[src/rtl/spi_pkg.sv]
`default_nettype none
// spi_pkg: shared state encodings and default word width for the SPI slave.
// Rev 1.0
package spi_pkg;

  localparam int DEFAULT_DATA_WIDTH = 8;

  typedef enum logic [1:0] {
    IDLE  = 2'd0,
    LOAD  = 2'd1,
    SHIFT = 2'd2
  } state_t;

endpackage
`default_nettype wire

[src/rtl/spi_sync.sv]
`default_nettype none
// spi_sync: multi-stage synchroniser for one asynchronous pin with rise/fall pulses.
// Rev 1.0
module spi_sync #(
  parameter int STAGES = 2
) (
  input  logic clk,
  input  logic reset,
  input  logic async_in,
  output logic rise,
  output logic fall
);

  logic [STAGES-1:0] chain;
  logic              prev;
  logic              level;

  // Reset to 0 so a pin already low when reset releases never reads as a falling edge.
  always_ff @(posedge clk) begin
    if (reset) begin
      chain <= '0;
      prev  <= 1'b0;
    end else begin
      chain <= {chain[STAGES-2:0], async_in};
      prev  <= chain[STAGES-1];
    end
  end

  assign level = chain[STAGES-1];
  assign rise  = level & ~prev;
  assign fall  = ~level & prev;

endmodule
`default_nettype wire

[src/rtl/spi_slave.sv]
`default_nettype none
// spi_slave: mode-0 SPI slave endpoint, oversampled by clk, MSB first, cs active-low.
// Rev 1.0
module spi_slave
  import spi_pkg::*;
#(
  parameter int DATA_WIDTH  = DEFAULT_DATA_WIDTH,
  parameter int SYNC_STAGES = 2
) (
  input  logic                  clk,
  input  logic                  reset,
  input  logic                  spi_clk,
  input  logic                  cs,
  input  logic                  mosi,
  output logic                  miso,
  input  logic [DATA_WIDTH-1:0] tx_data,
  input  logic                  tx_load,
  output logic                  tx_ready,
  output logic [DATA_WIDTH-1:0] rx_data,
  output logic                  rx_valid,
  output logic                  underrun,
  output logic [1:0]            state
);

  localparam int               CNT_W    = $clog2(DATA_WIDTH);
  localparam logic [CNT_W-1:0] LAST_BIT = CNT_W'(DATA_WIDTH - 1);

  logic                   sck_rise;
  logic                   sck_fall;
  logic                   cs_rise;
  logic                   cs_fall;
  logic [SYNC_STAGES-1:0] mosi_chain;
  logic                   mosi_sync;

  state_t                 state_q;
  state_t                 state_d;
  logic [CNT_W-1:0]       bit_cnt;
  logic [DATA_WIDTH-1:0]  rx_shift;
  logic [DATA_WIDTH-1:0]  tx_shift;
  logic [DATA_WIDTH-1:0]  tx_buf;
  logic                   reload;
  logic                   accept;
  logic [DATA_WIDTH-1:0]  reload_word;

  spi_sync #(.STAGES(SYNC_STAGES)) u_sck_sync (
    .clk      (clk),
    .reset    (reset),
    .async_in (spi_clk),
    .rise     (sck_rise),
    .fall     (sck_fall)
  );

  spi_sync #(.STAGES(SYNC_STAGES)) u_cs_sync (
    .clk      (clk),
    .reset    (reset),
    .async_in (cs),
    .rise     (cs_rise),
    .fall     (cs_fall)
  );

  // mosi shares the spi_clk latency so the sampled bit lines up with the rise pulse.
  always_ff @(posedge clk) begin
    if (reset) mosi_chain <= '0;
    else       mosi_chain <= {mosi_chain[SYNC_STAGES-2:0], mosi};
  end
  assign mosi_sync = mosi_chain[SYNC_STAGES-1];

  always_ff @(posedge clk) begin
    if (reset) state_q <= IDLE;
    else       state_q <= state_d;
  end

  always_comb begin
    state_d = state_q;
    unique case (state_q)
      IDLE:    if (cs_fall) state_d = LOAD;
      LOAD:    state_d = cs_rise ? IDLE : SHIFT;
      SHIFT:   if (cs_rise) state_d = IDLE;
      default: state_d = IDLE;
    endcase
  end

  assign state = state_q;

  // A word boundary inside SHIFT is the falling edge that follows the last rise (bit_cnt wrapped).
  assign reload = !cs_rise &&
                  ((state_q == LOAD) || (state_q == SHIFT && sck_fall && bit_cnt == '0));
  assign accept = tx_load && tx_ready;

  always_comb begin
    reload_word = '0;
    if (!tx_ready)    reload_word = tx_buf;
    else if (tx_load) reload_word = tx_data;
  end

  always_ff @(posedge clk) begin
    if (reset) begin
      miso     <= 1'b0;
      tx_ready <= 1'b1;
      rx_data  <= '0;
      rx_valid <= 1'b0;
      underrun <= 1'b0;
      bit_cnt  <= '0;
      rx_shift <= '0;
      tx_shift <= '0;
      tx_buf   <= '0;
    end else begin
      rx_valid <= 1'b0;

      if (reload) begin
        tx_shift <= reload_word;
        miso     <= reload_word[DATA_WIDTH-1];
        tx_ready <= 1'b1;
        if (tx_ready && !tx_load) underrun <= 1'b1;
        if (state_q == LOAD) bit_cnt <= '0;
      end else if (accept) begin
        tx_buf   <= tx_data;
        tx_ready <= 1'b0;
      end

      if (state_q != IDLE && cs_rise) begin
        bit_cnt <= '0;
        miso    <= 1'b0;
      end else if (state_q == SHIFT) begin
        if (sck_rise) begin
          rx_shift <= {rx_shift[DATA_WIDTH-2:0], mosi_sync};
          if (bit_cnt == LAST_BIT) begin
            rx_data  <= {rx_shift[DATA_WIDTH-2:0], mosi_sync};
            rx_valid <= 1'b1;
            bit_cnt  <= '0;
          end else begin
            bit_cnt <= bit_cnt + CNT_W'(1);
          end
        end else if (sck_fall && bit_cnt != '0) begin
          tx_shift <= tx_shift << 1;
          miso     <= tx_shift[DATA_WIDTH-2];
        end
      end
    end
  end

endmodule
`default_nettype wire

[config.mk]
export PLATFORM = ihp-sg13g2
export DESIGN_NAME = spi_slave
export DESIGN_NICKNAME = d
export VERILOG_FILES = /design/src/rtl/spi_pkg.sv /design/src/rtl/spi_sync.sv /design/src/rtl/spi_slave.sv
export SDC_FILE = /design/constraint.sdc
export NUM_CORES = 1
export LEC_CHECK = 0
export ABC_AREA = 1
export BUFFER_PORTS_ARGS = -buffer_cell sg13g2_buf_2
export CELL_PAD_IN_SITES_DETAIL_PLACEMENT = 0
export CELL_PAD_IN_SITES_GLOBAL_PLACEMENT = 1
export CORE_ASPECT_RATIO = 0.75
export CORE_MARGIN = 18
export CORE_UTILIZATION = 41
export CTS_CLUSTER_DIAMETER = 60
export DETAILED_ROUTE_END_ITERATION = 7
export PLACE_DENSITY = 0.81
export SLEW_MARGIN = 20
export SYNTH_ARGS = -nofsm -noshare
export SYNTH_HDL_FRONTEND = slang
export SYNTH_HIERARCHICAL = 1
export SYNTH_SLANG_ARGS = --single-unit
export TNS_END_PERCENT = 10
[constraint.sdc]
create_clock -name clk -period 1 [get_ports clk]
set_input_delay 0.15 -clock clk [delete_from_list [all_inputs] [get_ports clk]]
set_output_delay 0.15 -clock clk [all_outputs]
set_load 0.1 [all_outputs]
==> results of run 1 <==
-- Yosys cell counts --
master    count  area, um^2
tiehi         3        21.8
nor2_1       28         203
nand3_1      17         154
buf_2         7        63.5
a22oi_1       6        65.1
buf_4         2        29.0
nor3_1        4        36.3
nor2b_2       1        12.7
nor2_2       14         152
inv_1        29         158
dfrbpq_1     47        2300
nand2_1      25         181
inv_4         3        32.7
nand2b_2      3        43.5
nand2b_1      4        36.3
nand3b_1     10         127
a21o_1        1        12.7
a21oi_1      24         218
o21ai_1      19         172
nor2b_1       8        72.6
nand2_2       7        76.2
inv_2         9        65.3
-- report_power, final --
| group | internal (uW) | total (uW) | switching (uW) |
|---|---|---|---|
| logic | 109 | 254 | 145 |
| clock network | 401 | 821 | 420 |
| registers | 2590 | 2610 | 18.2 |
| total | 3100 | 3690 | 583 |
-- cells by family (layout without fill, tap and decap cells) --
family | count (synthesis) | in the layout | synth area share, %
AO/OA/AOI/OAI | 50 | 50 | 11.0
buffers and inverters | 50 | 130 | 8.22
flip-flops | 47 | 47 | 54.3
other | 3 | 47 | 0.514
AND/OR/NAND/NOR | 121 | 121 | 25.9
-- through the flow --
stage | TNS [ns] | instances | hold WS (ns) | total power [uW]
after floorplan | -1.46 | 315 | 0.203 | 2800
after global placement | -0.0864 | 376 | 0.246 | 2880
after detailed placement | -0.423 | 376 | 0.242 | 2880
after CTS | -0.0573 | 395 | 0.0378 | 3710
after global routing | -2.16 | 395 | 0.0242 | 3830
final | -0.151 | 395 | 0.0484 | 3690
-- path summary, 6_finish.rpt --
kind,start,to,slack (ns),depth (start not counted)
worst max-delay path,u_sck_sync/prev,tx_shift[4],-0.03,12
worst min-delay path,reset,u_sck_sync/chain[0],0.05,2
worst max register to register,u_sck_sync/prev,tx_shift[4],-0.03,12
worst min register to register,u_cs_sync/chain[0],u_cs_sync/chain[1],0.26,2
-- cell usage in the layout, fill, tap and decap left out, types with 19 or more instances in the layout --
cell,Yosys,final
nor2_2,14,19
tiehi,3,47
nand2_1,25,23
buf_2,7,33
dfrbpq_1,47,40
a21oi_1,24,24
nor2_1,28,23
buf_1,0,37
inv_1,29,28
o21ai_1,19,19
-- registers in the layout, indices dropped and copies added (netlist names) --
name and count:
rx_shift 7, tx_shift 7, miso 1, tx_buf 8
u_cs_sync/prev 1, rx_data 8, rx_valid 1, bit_cnt 3
u_sck_sync/chain 2, state 2, u_sck_sync/prev 1, u_cs_sync/chain 2
underrun 1, tx_ready 1, mosi_chain 2
-- timing repair --
action,CTS,global route
gates resized for setup,10,10
endpoints found under the setup margin,19,32
pin swaps,2,4
setup buffers,3,0
endpoints found under the hold margin,0,0
-- per-layer routing --
layer | vias to the layer above | global-route usage, % | share of wire, %
Metal4 | 0 | 0 | 1.4
Metal1 | 1096 | - | -
Metal2 | 824 | 12.8 | 54
Metal3 | 16 | 8.69 | 45
Metal5 | - | 0 | 0
-- final cells by class --
type	count	area share [%]
clock buffers	15	3.21
clock inverters	1	0.100
inverters	41	4.78
multi-input cells	171	29.4
flip-flops and latches	47	42.6
tie cells	47	6.28
repair buffers	73	13.6
==> run_results.csv, run 1 <==
group,metric,value,unit
synth,ys_seq_elements,47,
die,initial_core_util,41.6,%
global_route,grt_pass1_vias,1983,
route,detail-route-antenna-nets,0,
synth,synth_warnings,5,
global_route,grt_start_max_net_pins,9,
setup_path,worstSetupStartpointType,"register",
setup_path,path_class,"reg -> reg",
finish,seqCellArea,2320,um^2
pwr,ir_worst_vdd,15400,uV
synth,synth.distinct_cells,22,
setup_path,crit_path_cell_trace,"inv_2 -> nor2_2 -> inv_2 -> nor2_2 -> nand2_2 -> nor2_2 -> nand2_2 -> buf_8 -> nand2b_1 -> nand2_1 -> nor2_1 -> nor2_1",
setup_path,worstSetupEndpointType,"register",
run_status,status,"complete, but fails checks",
die,chipWidth,153,um
placed_design,place_hpwl,5.46,mm
synth,synth-seq-area-share,54.3,%
placed_design,place_ws,-0.0445,ns
setup_path,cp_top_family,"simple AND/OR/NAND/NOR gates",
sta,tightestPinTransition,0.215,ns
finish,drive_above_1_share,26.8,%
global_route,grt_pass1_wl,11.5,mm
clock_tree,clock_sinks,47,
job,drv_cap,0,
worst_hold_path,holdCritPathClass,"in -> reg",
sta,clock_skew,0.0103,ns
die,die_height,124,um
route,wl_per_cell,17.4,um
die,dieArea,19000,um^2
sta,setup_viol,9,
finish,fill_cells,600,
synth,syn_area_per_cell,15.6,um^2
run_status,violations,"setup timing",
sta,rsz0062_at_grt,"yes",
pwr,p_per_area,679,nW/um^2
global_route,track_usage,5.24,%
setup_path,critPathArrivalTime,1.17,ns
route,drt_drc_violations_left,0,
placed_design,gp_congestion,0.469,
die,well_tap_count,0,
placed_design,port_buffers,27,
clock_tree,path_clk_slew,0.05,ns
pwr,p_leak,0.318,uW
sta,finalMaxSlewViolations,0,
route,initialDrtViolationCount,119,
sta,timing.fmax,0.969,GHz
synth,synthCells,271,
clock_tree,cts_buffers,9,
finish,final_core_util,53.3,%
finish,design.final.nets,404,
route,vias_per_cell,4.90,
route,wl_metal3,3.08,mm
route,metal4WireLength,94,um
setup_path,worstPathMaxFanout,5,
sta,setup_ws,-0.0322,ns
sta,slew_headroom,91.4,%
sta,hold_viol_final,0,
die,io_pins,28,
route,drt_wl_total,6.89,mm
setup_path,critPathBufInv,3,
route,via_count,1936,
finish,antenna_cells,0,
clock_tree,ctsHoldBuffers,0,
placed_design,placed_cell_area,5110,um^2
setup_path,cp_data_required_time,1.14,ns
clock_tree,clock-root-buffer,"buf_4",
global_route,grt.overflow.total,0,
die,row_count,23,
clock_tree,cts_tree,"built",
sta,finalCritPeriodShare,103,%
route,wl_metal2,3.72,mm
setup_path,slowest_stage,"dfrbpq_2",
clock_tree,clock_latency,0.24,ns
sta,fin_crit,1.03,ns
die,coreArea,10200,um^2
clock_tree,cts_buffer_depth,2,
sta,drv_fanout,0,
finish,multiInputGateArea,1600,um^2
synth,syn_area,4240,um^2
finish,area.growth.synth_to_final,28.2,%
setup_path,crit_path_frequent_cell,"nor2_2",
global_route,antenna_found_initial,0,
clock_tree,cts_max_level,3,
finish,final_area,5430,um^2
route,drtPass1Iterations,4,
setup_path,critPathMaxStageDelay,0.20,ns
Note: power is estimated with default switching activity, not from simulation.
==> inputs of run 2 (changes only) <==
- CAP_MARGIN: default -> 20
- SKIP_LAST_GASP: default -> 1
- SLEW_MARGIN: 20 -> 30
==> run 2 against run 1 <==
  * The run still ends with setup timing unresolved
  * Worst hold slack got worse by 0.0017 ns
  * Non-clock buffer count rose by 3
  * Combinational power barely moved
  * Final cell count rose by 0.76%
  * First-iteration DRC count rose by 23%
  * Register-to-register slack got worse by 0.03 ns
  * Critical path depth fell by 3
  * Largest power group unchanged
==> run_results.csv, run 2 (synthesis gave the netlist of run 1 again) <==
group,metric,value,unit
die,chipWidth,153,um
die,coreArea,10200,um^2
finish,design.final.nets,407,
finish,final_cell_mix,"tiehi (47), dfrbpq_1 (41), buf_1 (40)",
clock_tree,path_clk_slew,0.05,ns
global_route,track_usage,5.26,%
finish,reg_top3,"rx_data x8, tx_buf x8",
sta,drv_fanout,0,
route,via_count,1954,
sta,clock_skew,0.00983,ns
sta,fin_crit,1.06,ns
die,die_height,124,um
setup_path,rr_worst_depth,9,
pwr,netSwitchingPower,585,uW
placed_design,port_buffers,27,
die,well_tap_count,0,
run_status,status,"complete, but fails checks",
global_route,grt_start_max_net_pins,9,
sta,rsz0062_at_grt,"yes",
placed_design,place_ws,-0.0445,ns
pwr,p_int,3100,uW
sta,finalMaxSlewViolations,0,
route,detail-route-antenna-nets,0,
pwr,p_per_area,681,nW/um^2
setup_path,critPathMaxStageDelay,0.21,ns
route,initialDrtViolationCount,146,
placed_design,place_hpwl,5.46,mm
setup_path,worstSetupEndpointType,"register",
setup_path,worstSetupStartpointType,"register",
global_route,grt_pass1_vias,1987,
route,drt_wl_total,6.98,mm
route,wl_per_cell,17.5,um
clock_tree,clock_latency,0.24,ns
setup_path,critPathArrivalTime,1.18,ns
pwr,p_seq_share,70.8,%
clock_tree,cts_buffer_depth,2,
clock_tree,cts_tree,"built",
finish,antenna_cells,0,
setup_path,cp_data_required_time,1.12,ns
route,metal4WireLength,77,um
sta,hold_viol_final,0,
global_route,antenna_found_initial,0,
clock_tree,cts_max_level,3,
pwr,clkPwrFrac,22.3,%
setup_path,cp_top_family,"simple AND/OR/NAND/NOR gates",
route,vias_per_cell,4.91,
route,wl_metal3,3.05,mm
setup_path,worstPathMaxFanout,5,
finish,fill_cells,609,
setup_path,cp.depth,9,
job,drv_cap,0,
finish,drive_above_1_share,25.6,%
die,dieArea,19000,um^2
pwr,power_frac_comb,6.9,%
sta,slew_headroom,91.4,%
sta,tightestPinTransition,0.215,ns
die,row_count,23,
pwr,sw_frac_of_total,15.9,%
finish,final_common_cell,"tiehi",
global_route,grt_pass1_wl,11.5,mm
clock_tree,cts_buffers,9,
sta,holdWs,0.0467,ns
die,initial_core_util,41.6,%
sta,timing.fmax,0.941,GHz
run_status,violations,"setup timing",
setup_path,path_class,"reg -> reg",
worst_hold_path,hold_depth,2,
clock_tree,clock-root-buffer,"buf_4",
setup_path,critPathBufInv,3,
pwr,p_leak,0.317,uW
pwr,ir_worst_vdd,15400,uV
sta,setup_viol,15,
placed_design,gp_congestion,0.469,
clock_tree,clock_sinks,47,
die,io_pins,28,
sta,setup_ws,-0.0629,ns
setup_path,slowest_stage,"dfrbpq_2",
route,drtPass1Iterations,4,
setup_path,crit_path_cell_trace,"inv_4 -> nor2_2 -> buf_1 -> nand2_2 -> nand2_2 -> buf_1 -> nor2b_2 -> nor2_1 -> nor2_1",
route,wl_metal2,3.85,mm
finish,area.growth.synth_to_final,27.8,%
worst_hold_path,holdCritPathClass,"in -> reg",
sta,finalCritPeriodShare,106,%
global_route,grt.overflow.total,0,
route,drt_drc_violations_left,0,
## run 2: cell types whose count changed in the layout (fill, tap and decap cells not counted), sizes merged
| cell | change |
|---|---|
| buf | +3 |
## run 2: final cells by class
class	count	area (um^2)	share of cell area, %
multi-input combinational	171	1590	29.3
clock inverter	1	5.44	0.101
tie	47	341	6.30
clock buffer	15	174	3.22
timing repair buffer	76	737	13.6
inverter	41	259	4.79
sequential	47	2310	42.7
## run 2: final timing paths
check	start	endpoint	slack (ns)
max	u_cs_sync/chain[1]	tx_shift[2]	-0.06
min	reset	u_sck_sync/chain[0]	0.05
max reg2reg	u_cs_sync/chain[1]	tx_shift[2]	-0.06
min reg2reg	u_cs_sync/chain[0]	u_cs_sync/chain[1]	0.26
## run 2: routing by layer
layer,track usage (%),share of wire [%]
Metal3,8.72,44
Metal4,0,1.1
Metal2,12.8,55
Metal5,0,0
## run 2: stage by stage
| stage | utilization (%) | power (uW) | instances | cell area, um^2 | setup TNS, ns |
|---|---|---|---|---|---|
| finish | 53.2 | 3690 | 398 | 5420 | -0.325 |
| global route | 53.2 | 3830 | 398 | 5420 | -2.89 |
| CTS | 52.5 | 3710 | 395 | 5350 | -0.221 |
| detailed placement | 50.2 | 2880 | 376 | 5110 | -0.423 |
| global placement | 50.2 | 2880 | 376 | 5110 | -0.0864 |
| floorplan | - | 2800 | 315 | 4580 | -1.46 |
## run 2: power by group through the flow
stage / clock network, uW / registers, uW / logic, uW
final: 822 / 2610 / 256
after global routing: 937 / 2610 / 285
after CTS: 849 / 2610 / 249
after detailed placement: 0 / 2640 / 239
after global placement: 0 / 2640 / 237
after floorplan: 0 / 2660 / 144
## run 2: repair_timing
item / CTS / global route
setup endpoints to repair: 19 / 33
pin swaps: 1 / 4
gates resized for setup: 6 / 7
hold buffers: 0 / 0
hold endpoints to repair: 0 / 0
setup buffers: 3 / 3
==> inputs of run 3 (changes only) <==
- CORE_UTILIZATION: 41 -> 49
- PLACE_DENSITY: 0.81 -> 0.91
- clock period: 1 -> 1.35 ns (I/O delays scaled with it)
==> run 3 against run 2 <==
  * The flow now finishes without violations
  * Cell area decreased by 8.5%
  * Worst hold slack improved by 0.066 ns
  * Non-clock buffer count decreased by 34
  * Core utilization increased by 5.1 points
  * Via count decreased by 8.1%
  * Sequential share of layout area increased by 3.7 points
  * Combinational power decreased by 36%
  * Wire length decreased by 8.7%
  * Fmax decreased by 7.5%
  * Critical path depth unchanged
  * Total power decreased by 29%
  * Largest power group unchanged
  * Highest routed layer unchanged
==> run_results.csv, run 3 (synthesis gave the netlist of run 1 again) <==
group,metric,value,unit
placed_design,port_buffers,27,
clock_tree,clock-root-buffer,"buf_4",
global_route,grt_start_max_net_pins,9,
global_route,grt.overflow.total,0,
sta,finalMaxSlewViolations,0,
placed_design,place_ws,0.194,ns
sta,setup_viol,0,
clock_tree,path_clk_slew,0.04,ns
sta,tns,0,ns
global_route,grt_pass1_wl,10.5,mm
clock_tree,cts_tree,"built",
route,top_layer_used,"Metal4",
clock_tree,cts-resized-gates,0,
pwr,ir_worst_vdd,4820,uV
route,drt_wl_total,6.38,mm
route,drtPass1Iterations,4,
pwr,p_leak,0.237,uW
finish,final_core_util,58.3,%
route,metal4WireLength,87,um
die,dieArea,16700,um^2
run_status,status,"complete, no violations",
global_route,grt_pass1_vias,1902,
die,die_height,117,um
setup_path,critPathArrivalTime,1.27,ns
clock_tree,clock_sinks,47,
setup_path,cp_data_required_time,1.47,ns
clock_tree,cts_setup_buffers,0,
setup_path,worstPathMaxFanout,8,
die,initial_core_util,49.9,%
route,detail-route-antenna-nets,0,
worst_hold_path,holdCritPathClass,"in -> reg",
sta,timing.fmax,0.871,GHz
clock_tree,cts_buffers,9,
setup_path,worstSetupStartpointType,"register",
finish,multiInputGateArea,1560,um^2
global_route,track_usage,5.55,%
pwr,power_frac_comb,6.2,%
route,initialDrtViolationCount,76,
pwr,p_per_area,530,nW/um^2
setup_path,path_class,"reg -> reg",
job,drv_cap,0,
die,io_pins,28,
clock_tree,ctsHoldBuffers,0,
route,wl_metal2,3.33,mm
sta,tightestPinTransition,0.220,ns
finish,drive_above_1_share,20.9,%
die,coreArea,8500,um^2
die,row_count,21,
pwr,power,2620,uW
sta,clock_skew,0.00524,ns
die,well_tap_count,0,
route,via_count,1796,
finish,design.final.nets,373,
pwr,sw_frac_of_total,15.1,%
finish,reg_top3,"rx_data x8, tx_buf x8",
finish,seqCellArea,2300,um^2
die,chipWidth,143,um
pwr,p_seq_share,73.7,%
pwr,clkPwrFrac,20.1,%
pwr,p_int,2230,uW
placed_design,gp_congestion,0.473,
clock_tree,cts_buffer_depth,2,
route,wl_per_cell,17.8,um
sta,fin_crit,1.15,ns
sta,slew_headroom,91.2,%
sta,hold_viol_final,0,
global_route,antenna_found_initial,0,
finish,final_cell_mix,"dfrbpq_1 (47), tiehi (47), inv_1 (30)",
clock_tree,cts_max_level,3,
pwr,netSwitchingPower,396,uW
finish,area.growth.synth_to_final,17.0,%
finish,antenna_cells,0,
placed_design,place_hpwl,5.05,mm
clock_tree,clock_latency,0.23,ns
sta,setup_ws,0.201,ns
finish,fill_cells,489,
sta,rsz0062_at_grt,"no",
route,drt_drc_violations_left,0,
route,vias_per_cell,5.02,
sta,drv_fanout,0,
sta,finalCritPeriodShare,85.1,%
setup_path,worstSetupEndpointType,"register",
route,wl_metal3,2.96,mm
==> run 3: cell count changes in the layout (fill, tap and decap cells not counted), sizes merged <==
cell  change
buf      -40
==> run 3: power groups by stage <==
stage	Combinational (uW)	Clock (uW)	Sequential [uW]
after CTS	162	555	1930
after global placement	158	0	1960
final	163	528	1930
after global routing	182	606	1930
after floorplan	106	0	1970
after detailed placement	161	0	1960
==> run 3: area by class of cell <==
cell class                      instances  share of cell area [%]
Clock inverter                          1                   0.110
Sequential cell                        47                    46.4
Inverter                               41                    5.16
Timing Repair Buffer                   42                    7.21
Clock buffer                            9                    2.64
Multi-Input combinational cell        171                    31.6
Tie cell                               47                    6.88
==> run 3: worst max-delay path, cell delays in order (launching register included) <==
cell and delay, ns:
dfrbpq_1 0.22, inv_4 0.04, nor2_2 0.09, inv_1 0.07, nand3_1 0.06, nor2b_2 0.16, buf_1 0.19, nand3b_1 0.13
nand2_1 0.05, nor2_1 0.03
==> run 3: metal layers <==
layer   up-vias  GRT usage, %
Metal1     1027             -
Metal2      757          12.4
Metal3       12          9.95
Metal4        0             0
Metal5        -             0
==> run 3: path summary, 6_finish.rpt <==
kind	startpoint	endpoint	slack, ns	depth (start not counted)
worst max register to register	u_cs_sync/chain[1]	tx_buf[3]	0.20	9
worst min register to register	u_cs_sync/chain[0]	u_cs_sync/chain[1]	0.26	2
worst max-delay path	u_cs_sync/chain[1]	tx_buf[3]	0.20	9
worst min-delay path	spi_clk	u_sck_sync/chain[0]	0.11	3
==> run 3: per-stage QoR <==
step,cell area (um^2),std cells,hold slack (ns)
2_1_floorplan,4560,315,0.240
3_3_place_gp,4820,348,0.244
3_5_place_dp,4820,348,0.245
4_1_cts,4960,358,0.0989
5_1_grt,4960,358,0.0835
6_report,4960,358,0.112
